==> config.mk <==
export PLATFORM = asap7
export DESIGN_NAME = mac_sequencer
export DESIGN_NICKNAME = d
export VERILOG_FILES = /design/src/rtl/mac_sequencer.sv
export SDC_FILE = /design/constraint.sdc
export NUM_CORES = 1
export LEC_CHECK = 0
export BUFFER_PORTS_ARGS = -buffer_cell BUFx2_ASAP7_75t_R
export CELL_PAD_IN_SITES_DETAIL_PLACEMENT = 2
export CELL_PAD_IN_SITES_GLOBAL_PLACEMENT = 2
export CORE_MARGIN = 1
export CORE_UTILIZATION = 38
export CORNER = BC
export DETAILED_ROUTE_END_ITERATION = 10
export GPL_TIMING_DRIVEN = 0
export PLACE_DENSITY_LB_ADDON = 0.12
export SETUP_SLACK_MARGIN = 40.0
export SLEW_MARGIN = 20
export SYNTH_ARGS = -nofsm -noshare
export SYNTH_HDL_FRONTEND = slang
export SYNTH_SLANG_ARGS = --single-unit
==> constraint.sdc <==
# times in ps, capacitances in fF
create_clock -name clk -period 770 [get_ports clk]
set_input_delay 192.5 -clock clk [delete_from_list [all_inputs] [get_ports clk]]
set_output_delay 192.5 -clock clk [all_outputs]
set_load 2 [all_outputs]
==> src/rtl/mac_sequencer.sv <==
// Dot-product sequencer: loads a bias, accumulates input*weight pairs over a
// valid/ready stream, then holds the result until the consumer takes it.
module mac_sequencer #(
    parameter int unsigned DATA_WIDTH   = 32,
    parameter int unsigned LENGTH_WIDTH = 8
) (
    input  logic                    clk,
    input  logic                    rst,
    input  logic                    start,
    input  logic [LENGTH_WIDTH-1:0] length,
    input  logic [DATA_WIDTH-1:0]   bias,
    output logic                    busy,
    input  logic                    in_valid,
    output logic                    in_ready,
    input  logic [DATA_WIDTH-1:0]   input_value,
    input  logic [7:0]              weight_value,
    output logic [DATA_WIDTH-1:0]   result,
    output logic                    result_valid,
    input  logic                    result_ready
);

    typedef enum logic [1:0] {
        IDLE  = 2'd0,
        ACCUM = 2'd1,
        DONE  = 2'd2
    } state_t;

    state_t                  state;
    state_t                  state_d;
    logic [DATA_WIDTH-1:0]   acc;
    logic [DATA_WIDTH-1:0]   acc_d;
    logic [LENGTH_WIDTH-1:0] remaining;
    logic [LENGTH_WIDTH-1:0] remaining_d;

    // State, datapath and status flags; flags are decoded from the next state
    // so they line up exactly with the registered state.
    always_ff @(posedge clk) begin
        if (rst) begin
            state        <= IDLE;
            acc          <= '0;
            remaining    <= '0;
            busy         <= 1'b0;
            in_ready     <= 1'b0;
            result_valid <= 1'b0;
        end else begin
            state        <= state_d;
            acc          <= acc_d;
            remaining    <= remaining_d;
            busy         <= (state_d != IDLE);
            in_ready     <= (state_d == ACCUM);
            result_valid <= (state_d == DONE);
        end
    end

    // Next-state and datapath update
    always_comb begin
        state_d     = state;
        acc_d       = acc;
        remaining_d = remaining;
        case (state)
            IDLE: begin
                if (start) begin
                    acc_d       = bias;
                    remaining_d = length;
                    state_d     = (length == '0) ? DONE : ACCUM;
                end
            end
            ACCUM: begin
                if (in_valid) begin
                    // Product truncated to the accumulator width; overflow wraps.
                    acc_d       = acc + DATA_WIDTH'(input_value * DATA_WIDTH'(weight_value));
                    remaining_d = remaining - LENGTH_WIDTH'(1);
                    if (remaining == LENGTH_WIDTH'(1)) begin
                        state_d = DONE;
                    end
                end
            end
            DONE: begin
                if (result_ready) begin
                    state_d = IDLE;
                end
            end
            default: begin
                state_d = IDLE;
            end
        endcase
    end

    assign result = acc;

endmodule

======== After elaboration in Yosys (flattened, before gate mapping) ========
Index checks and enable logic that the tools add are counted.
word-level totals
  bits in registers ....................... 45
  input bits .............................. 85
  output and inout bits ................... 35
  logic and storage cells ................. 33
cells by class
  add/sub/neg operators ................... 2
  multipliers ............................. 1
  equality and inequality tests ........... 7
  muxes and demuxes ....................... 12
  reductions and logical operators ........ 5
operators by type and width
  kind                 number
  $mux 32              2
  $pmux 32 s2          1
  $add 32x32->32       1
  $mul 32x8->32        1
  $mux 8               2
  $pmux 8 s2           1
  $mux 2               5
  $eq 8x1->1 const B   1
  $logic_not 8->1      1
  $sub 8x1->8 const B  1
  $pmux 2 s3           1
  $eq 2x1->1 const B   2
  $eq 2x2->1 const B   2
  $ne 2x2->1 const B   2
  $reduce_bool 2->1    2
  $reduce_and 3->1     1
  $logic_not 2->1      1

======== Logic depth before layout (Yosys ltp) ========
Gate-level depths: netlist of the first run.
  depth after elaboration ................. 5
  gate-level depth with buffers ........... 20
  gate-level depth less buffers ........... 18

======== Worst setup path before layout of the first run ========
Ideal clock, no wire load.
  path type ............................... input-to-reg
  from .................................... in weight_value[1]
  to ...................................... reg acc[29] (netlist: result[29])
  setup time .............................. 15.0 ps
  arrival time ............................ 702.4 ps
  data required time ...................... 755.0 ps
  path slack .............................. 52.6 ps
  stages .................................. 19
  cell sequence ........................... BUFx2 -> BUFx2 -> NAND2x1 -> FAx1 -> FAx1 -> INVx1 -> FAx1 -> INVx1 -> FAx1 -> XNOR2x1 -> OR4x1 -> AO21x1 -> OA211x2 -> OA31x2 -> OA221x2 -> OA21x2 -> OA21x2 -> XOR2x2 -> OA21x2
between the ends
  longest elaborated chain between the ends .. 4
ends and longest elaborated chain
  what                  line  text
  start, declared       16    input logic [7:0] weight_value,
  $mul 32x8->32         71    acc_d = acc + DATA_WIDTH'(input_value * DATA_WIDTH'(weight_value));
  $add 32x32->32        71
  $mux 32               69    if (in_valid) begin
  $pmux 32 s2           60    case (state)
  end signal, assigned  40    acc <= '0;
  end signal, assigned  47    acc <= acc_d;
  end, declared         30    logic [DATA_WIDTH-1:0] acc;
Every way passes these cells. The select of a mux whose other input is x is not followed.
A chain may end at the register's enable or synchronous reset.

======== Final worst setup path of the first run ========
  from .................................... in weight_value[2]
  to ...................................... reg acc[29] (netlist: result[29])
The elaborated chain is that of the path after synthesis.

==> results of run 1 <==
[layout by cell type, fill, tap and decap left out, drive strengths merged, types with 12 or more instances in the layout]
| master | count |
|---|---|
| XNOR2 | 43 |
| INV | 250 |
| AOI211 | 18 |
| AND2 | 103 |
| OR2 | 24 |
| XOR2 | 42 |
| AO21 | 16 |
| AND3 | 12 |
| MAJ | 33 |
| NAND2 | 184 |
| BUF | 172 |
| OR3 | 17 |
| OA211 | 36 |
| FA | 183 |
| OA21 | 31 |
| DFFHQN | 43 |
[how the worst max path moves through the flow]
stage | start | end | cells after the start
floorplan | weight_value[1] | result[29] | 19
global placement | weight_value[0] | result[29] | 20
detailed placement | weight_value[0] | result[29] | 20
CTS | weight_value[1] | result[29] | 20
global route | weight_value[2] | result[29] | 20
finish | weight_value[2] | result[29] | 20
[state kept, by name, summed over array words and instances (netlist names)]
name	cells
result	32
state	1
remaining	8
busy	1
result_valid	1
[worst max-delay path, cell delays in order]
cell and delay (ps):
BUFx2 14, BUFx2 28, BUFx2 36, NAND2x1 23, FAx1 53, FAx1 39, INVx1 16, FAx1 31
INVx1 15, FAx1 60, XOR2x2 40, NAND2x1 9, OR3x1 23, OA211x2 26, OA31x2 22, OA221x2 28
OA21x2 22, OA21x2 19, XOR2x2 24, OA21x2 15
[metal layers]
layer  GRT usage  wire (um)
M2         0.234       1390
M3         0.230       1880
M4        0.0126        174
M5        0.0218        102
M6             0          0
M7             0          0
[kinds of logic (layout without fill, tap and decap cells)]
logic type	after synthesis	after routing	synth area share
AND/OR/NAND/NOR	360	360	0.241
flip-flops	43	43	0.0952
adder cells (fa/ha/maj)	216	216	0.317
buffers and inverters	322	422	0.123
XOR/XNOR	85	85	0.104
AO/OA/AOI/OAI	129	129	0.121
[power by group through the flow]
stage               registers [mW]  logic, mW  clock network, mW
floorplan                    0.139       1.89                  0
global placement             0.143       2.09                  0
detailed placement           0.143       2.09                  0
CTS                          0.140       2.11             0.0795
global route                 0.141       2.20             0.0818
finish                       0.139       2.10             0.0784
[final cells by class]
type                    instances  area (um^2)
repair buffers                 92         6.77
fillers                      2287          197
inverters                     250         10.9
well taps                     136         3.97
clock buffers                   8         1.25
multi-input cells             790          103
flip-flops and latches         43         12.5
plain buffers                  72         5.25
[timing repair]
item	in CTS	in global routing
pin swaps	1	1
resized for setup	0	0
setup buffers	2	2
endpoints found under the setup margin	2	1
==> results.cfg, run 1 <==
[status]
status = finished, final reports clean

[critical_path]
r2r_slack_ps = 245
cp_max_fo = 10
endpoint_kind = flop
worstSetupPathType = input pin to flop
arrival_ps = 746
r2r_cells = 16
reg2reg_from = result[7]
startpoint_type = input pin
r2r_end = result[29]
worstPathRequired_ps = 810

[global_route]
grt_usage = 0.104
overflow = 0
grt_pass1_vias = 10200
grt_max_degree = 14
grt_pass1_wl_mm = 5.51

[final_layout]
diodes = 0
final_cell_area_um2 = 144
final_util = 0.421
drive_gt1_frac = 0.386
layoutNonFillerInstCount = 1391
layout.nets = 1522
synthToLayoutAreaGrowth_pct = 9.10

[synth]
netlist_top_cells_area = FAx1, NAND2x1, DFFHQNx1
ys_top_cells_by_count = INVx1, NAND2x1, FAx1
syn_inst = 1155
yosysMostFrequentCell = INVx1
yosysTopAreaCell = FAx1
synth_nets = 1423
yosysUniqueCellTypes = 31
synthArstFlopShare = 0
ys_ff_latch = 43
synthFlopType = DFFHQNx1
ys_warn_count = 1
yosys.area.top_type_share = 0.284
yosysSeqAreaShare = 0.0952
syn_avg_cell_area_um2 = 0.114
syn-cell-area_um2 = 132

[timing]
finalClockSkew_ps = 3.70
final.setup.tns_ps = 0
hold_slack_ps = 41.4
maxSlewViolCount = 0
timing.final.crit_share = 0.916
rsz0062_at_grt = false
period_needed_ps = 705
hold_violations = 0
fmax_mhz = 1420
fin_ws_ps = 64.5
slew_headroom = 0.639
worst_pin_slew_ps = 116
setup_viol = 0

[place]
portBuffers = 88
placed_area_um2 = 142
dp_slack_ps = -24.7
hpwl_mm = 3.02
dp_cells = 1379
gp_congestion = 0.562

[floorplanning]
die_y_um = 20.6
die_x_um = 20.6
start_util = 0.386
rows = 68
ios = 120
die_area_um2 = 425
coreArea_um2 = 341

[clock_network]
clk_pin_slew_ps = 22
clk_path_buf_depth = 2
cts_tree = built
cts_sinks = 43
cts_hold_buf = 0
cts_made_buffers = 5
root_buffer = BUFx4
h-tree-depth = 2
clkLatencyLatePin_ps = 47

[power]
power_density_nw_per_um2 = 16200
p_int_mw = 1.26
leakage_nw = 101
combPwrFrac = 0.906
power_mw = 2.32
p_sw_frac = 0.455
switching_power_mw = 1.06
irDropWorstVdd_mv = 4.24
pwr-share-clk = 0.034
p_seq_frac = 0.060

[drt]
via_count = 9413
via_per_inst = 6.77
wl_per_cell_um = 2.55
initialDrtViolationCount = 193
dr.pass1.iters = 3
wirelength_mm = 3.55
ant_nets = 0
drc_errors = 0

[min_path]
hold_depth = 1
hold_class = flop to flop
hp-start = result[2]
hold_end = result[2]

[run]
drv_cap = 0
Note: power is estimated with default switching activity, not from simulation.
==> run 2: changes to the inputs <==
==> constraint.sdc (replaced) <==
# times in ps, capacitances in fF
create_clock -name clk -period 780 [get_ports clk]
set_input_delay 195 -clock clk [delete_from_list [all_inputs] [get_ports clk]]
set_output_delay 195 -clock clk [all_outputs]
set_load 2 [all_outputs]
==> run 2 against run 1 <==
Compared with the run above:
- via count increased by 0.22%
- worst hold slack barely moved
- register-to-register slack better by 9.8 ps
- wire length unchanged
- worst setup slack gained 3.6 ps
- first-iteration DRC count down 3.6%
- sequential share of layout area barely moved
- cell count down 0.14%
==> results.cfg, run 2 (synthesized netlist as in run 1, its figures left out) <==
[critical_path]
r2r_slack_ps = 255
startpoint_type = input pin
slowest_stage = FAx1
cp_num_buf_inv = 5
reg2reg_from = result[7]
crit_end = result[29]
cp_max_fo = 10
endpoint_kind = flop
crit_family = adder cells
r2r_end = result[29]
worstPathRequired_ps = 820
r2r_cells = 16
slowest_delay_ps = 64
startpoint = weight_value[1]
worstSetupPathType = input pin to flop
crit_chain = BUFx2 > BUFx2 > BUFx2 > NAND2x1 > FAx1 > FAx1 > INVx1 > FAx1 > INVx1 > FAx1 > XOR2x2 > NAND2x1 > OR3x1 > OA211x2 > OA31x2 > OA221x2 > OA21x2 > OA21x2 > XOR2x2 > OA21x2
cpMostUsedCell = FAx1
arrival_ps = 752
worst-path-stages = 20

[drt]
via_count = 9434
dr.pass1.iters = 3
initialDrtViolationCount = 186
wl_per_cell_um = 2.55
drc_errors = 0
wirelength_mm = 3.55
via_per_inst = 6.79
ant_nets = 0

[global_route]
overflow = 0
grt_pass1_wl_mm = 5.51
grt_max_degree = 14
grt_pass1_vias = 10200
grt_usage = 0.104

[floorplanning]
die_y_um = 20.6
rows = 68
start_util = 0.386
coreArea_um2 = 341
ios = 120
die_x_um = 20.6
die_area_um2 = 425

[min_path]
hold_class = flop to flop
hold_depth = 1

[clock_network]
cts_sinks = 43
clk_path_buf_depth = 2
root_buffer = BUFx4
cts_hold_buf = 0
cts_tree = built
clk_pin_slew_ps = 23
clkLatencyLatePin_ps = 47
cts_made_buffers = 5
postCtsResizedCells = 0
h-tree-depth = 2

[timing]
worst_pin_slew_ps = 116
finalClockSkew_ps = 3.44
period_needed_ps = 712
rsz0062_at_grt = false
setup_viol = 0
hold_slack_ps = 41.4
hold_violations = 0
slew_headroom = 0.639
maxSlewViolCount = 0
timing.final.crit_share = 0.913
fmax_mhz = 1400

[final_layout]
multi_input_area_um2 = 103
layout.nets = 1520
drive_gt1_frac = 0.385
largest_reg_flops = 32
nFillCells = 2287
final_cell_mix = INVx1, NAND2x1, FAx1, BUFx2, AND2x2
synthToLayoutAreaGrowth_pct = 8.97
final_util = 0.421
diodes = 0
seq_area_um2 = 12.5
final_cell_area_um2 = 144
mostFrequentLayoutCell = INVx1

[place]
placed_area_um2 = 142
hpwl_mm = 3.02
portBuffers = 88
gp_congestion = 0.562

[power]
irDropWorstVdd_mv = 4.20
leakage_nw = 101
power_density_nw_per_um2 = 15900

[status]
status = finished, final reports clean

[run]
drv_cap = 0
-- run 2: cell count changes in the layout (fill, tap and decap cells not counted) --
cell   before  now
BUFx3       4    2
-- run 2: power breakdown --
part	internal, mW	total (mW)	switching [mW]
sequential	0.114	0.137	0.0232
clock	0.0427	0.0774	0.0347
combinational	1.08	2.07	0.985
-- run 2: worst register-to-register path, stage delays in order, from the launching register on --
cell	delay [ps]
DFFHQNx1	52
FAx1	52
FAx1	37
INVx1	15
FAx1	36
INVx1	16
FAx1	73
OA22x2	35
OR4x1	26
AO21x1	16
OA211x2	29
OA31x2	22
OA221x2	28
OA21x2	22
OA21x2	20
XOR2x2	24
OA21x2	16
-- run 2: layer usage --
layer / up-vias / routed length [um] / share of wire / track usage
M3: 365 / 1880 / 0.53 / 0.230
M6: 0 / 0 / 0 / 0
M4: 84 / 177 / 0.050 / 0.0126
M1: 3261 / - / - / -
M2: 5722 / 1390 / 0.39 / 0.234
M7: - / 0 / 0 / 0
M5: 2 / 102 / 0.029 / 0.0218
-- run 2: cell type report --
class,count,share of cell area
Tap cell,136,0.0276
Inverter,250,0.0762
Buffer,72,0.0366
Sequential cell,43,0.0874
Multi-Input combinational cell,790,0.718
Timing Repair Buffer,90,0.0459
Clock buffer,8,0.00874
-- run 2: repair_timing --
| action | 4_1_cts | 5_1_grt |
|---|---|---|
| setup buffers | 2 | 0 |
| hold endpoints to repair | 0 | 0 |
| endpoints found under the setup margin | 1 | 0 |
-- run 2: worst min path at each step --
stage	to	start	slack, ps
after floorplan	result[2]	result[2]	39
after global placement	result[2]	result[2]	40
after detailed placement	result[2]	result[2]	41
after CTS	result[2]	result[2]	41
after global routing	result[2]	result[2]	42
final	result[2]	result[2]	41
-- run 2: through the flow --
step           worst slack (ps)  TNS, ps  power [mW]  std cells
6_report                   68.2        0        2.28       1389
5_1_grt                    41.5        0        2.38       1389
4_1_cts                    66.3        0        2.30       1389
3_5_place_dp              -17.2    -38.5        2.21       1379
3_3_place_gp              -14.4    -25.6        2.20       1379
2_1_floorplan              60.1        0        2.00       1155
==> run 3: changes to the inputs <==
--- a/config.mk
+++ b/config.mk
@@ -5,6 +5,7 @@
 export SDC_FILE = /design/constraint.sdc
 export NUM_CORES = 1
 export LEC_CHECK = 0
+export ABC_AREA = 1
 export BUFFER_PORTS_ARGS = -buffer_cell BUFx2_ASAP7_75t_R
 export CELL_PAD_IN_SITES_DETAIL_PLACEMENT = 2
 export CELL_PAD_IN_SITES_GLOBAL_PLACEMENT = 2
==> run 3 against run 2 <==
Compared with the run above:
- count of clock-buffer cells in the layout shrank 1
- design area grew 6.0%
- clock skew shrank 0.21 ps
- non-clock buffer count shrank 4
- critical path type unchanged
- register-to-register slack gained 67 ps
- wire length grew 9.4%
- largest power group unchanged
- global-route usage grew 0.29 points
==> results.cfg, run 3 <==
[place]
portBuffers = 89
dp_slack_ps = 60.7
gp_congestion = 0.594
hpwl_mm = 3.38
placed_area_um2 = 151

[timing]
fin_ws_ps = 111
hold_violations = 0
maxSlewViolCount = 0
worst_pin_slew_ps = 84.5
hold_slack_ps = 47.9
finalClockSkew_ps = 3.23
slew_headroom = 0.736
final.setup.tns_ps = 0
period_needed_ps = 669
setup_viol = 0
fmax_mhz = 1500
timing.final.crit_share = 0.857
rsz0062_at_grt = false

[final_layout]
mostFrequentLayoutCell = INVx1
final_cell_area_um2 = 152
synthToLayoutAreaGrowth_pct = 8.62
diodes = 0
final_util = 0.421
layout.nets = 1654
largest_reg_flops = 32
final_cell_mix = INVx1, NAND2x1, FAx1, BUFx2, AND2x2
drive_gt1_frac = 0.306

[floorplanning]
rows = 70
coreArea_um2 = 361
ios = 120
die_area_um2 = 449
start_util = 0.387
die_x_um = 21.2
die_y_um = 21.2

[status]
status = finished, final reports clean

[critical_path]
r2r_cells = 17
cp_max_fo = 10
r2r_end = result[22]
crit_end = result[26]
r2r_slack_ps = 322
startpoint = weight_value[2]
endpoint_kind = flop
worstPathRequired_ps = 815
worstSetupPathType = input pin to flop
arrival_ps = 703
startpoint_type = input pin
reg2reg_from = result[6]

[global_route]
grt_pass1_wl_mm = 6.00
grt_pass1_vias = 10700
grt_max_degree = 16
grt_usage = 0.107
overflow = 0

[clock_network]
cts_tree = built
clk_path_buf_depth = 2
cts_hold_buf = 0
cts_setup_buffers = 0
root_buffer = BUFx4
cts_made_buffers = 5
cts_sinks = 43
postCtsResizedCells = 0
clk_pin_slew_ps = 25
clkLatencyLatePin_ps = 46
h-tree-depth = 2

[power]
leakage_nw = 103
irDropWorstVdd_mv = 4.06
power_density_nw_per_um2 = 15600

[drt]
wl_m4_um = 218
initialDrtViolationCount = 185
wirelength_mm = 3.88
via_count = 10300
dr.pass1.iters = 4
via_per_inst = 6.72
wl_m3_mm = 1.93
ant_nets = 0
wl_m2_mm = 1.67
drc_errors = 0
wl_per_cell_um = 2.54

[min_path]
hold_class = flop to flop

[synth]
yosysMostFrequentCell = INVx1
yosysSeqAreaShare = 0.0896
ys_ff_latch = 43
synthArstFlopShare = 0
synthFlopType = DFFHQNx1
yosysTopAreaCell = FAx1
yosysUniqueCellTypes = 38
synth_nets = 1558
syn_avg_cell_area_um2 = 0.109
syn-cell-area_um2 = 140
syn_inst = 1290
netlist_top_cells_area = FAx1, NAND2x1, INVx1
yosys.area.top_type_share = 0.267
ys_top_cells_by_count = INVx1, FAx1, NAND2x1
ys_warn_count = 1

[run]
drv_cap = 0
==> run 3: per-stage QoR <==
| stage | std cells | total power, mW |
|---|---|---|
| finish | 1527 | 2.37 |
| global route | 1527 | 2.48 |
| CTS | 1527 | 2.38 |
| detailed placement | 1519 | 2.29 |
| global placement | 1519 | 2.28 |
| floorplan | 1290 | 2.07 |
==> run 3: cell type report <==
| type | count | area, um^2 |
|---|---|---|
| multi-input cells | 881 | 109 |
| fillers | 2548 | 209 |
| repair buffers | 89 | 6.49 |
| well taps | 140 | 4.08 |
| flip-flops and latches | 43 | 12.5 |
| clock buffers | 7 | 1.39 |
| plain buffers | 69 | 5.37 |
| inverters | 297 | 13.1 |
| clock inverters | 1 | 0.117 |
==> run 3: routing by layer <==
metal / track usage / share of wire / up-vias
M1: - / - / 3603
M2: 0.261 / 0.43 / 6235
M3: 0.221 / 0.50 / 370
M4: 0.0211 / 0.056 / 61
M5: 0.0133 / 0.016 / 0
M6: 0 / 0 / 0
M7: 0 / 0 / -
==> run 3: kinds of logic after synthesis <==
group | share of synthesized area
AO/OA/AOI/OAI | 0.170
XOR/XNOR | 0.0795
adder cells (fa/ha/maj) | 0.275
buffers and inverters | 0.132
flip-flops | 0.0896
AND/OR/NAND/NOR | 0.254
==> run 3: how the worst min path moves through the flow <==
stage	from	endpoint	slack, ps	cells after the start
5_1_grt	remaining[7]	remaining[7]	51	1
2_1_floorplan	remaining[7]	remaining[7]	43	1
3_5_place_dp	remaining[7]	remaining[7]	46	1
3_3_place_gp	remaining[7]	remaining[7]	46	1
6_report	remaining[7]	remaining[7]	48	1
4_1_cts	remaining[7]	remaining[7]	47	1
==> run 3: report_power, final <==
part	internal, mW	switching [mW]	leakage [nW]	total [mW]
clock	0.0507	0.0357	1.39	0.0864
sequential	0.108	0.0207	6.91	0.129
combinational	0.911	1.25	95.1	2.16
==> run 3: worst max-delay path: stages <==
cell     delay, ps
BUFx2           16
BUFx2           30
BUFx2           38
NAND2x1         23
FAx1            51
FAx1            41
INVx1           17
FAx1            32
INVx1           15
FAx1            59
XNOR2x1         35
NOR2x1          28
AO21x1          21
AO21x1          17
AOI21x1         13
OA21x2          20
XNOR2x2         22
OAI21x1          8
AOI21x1          9
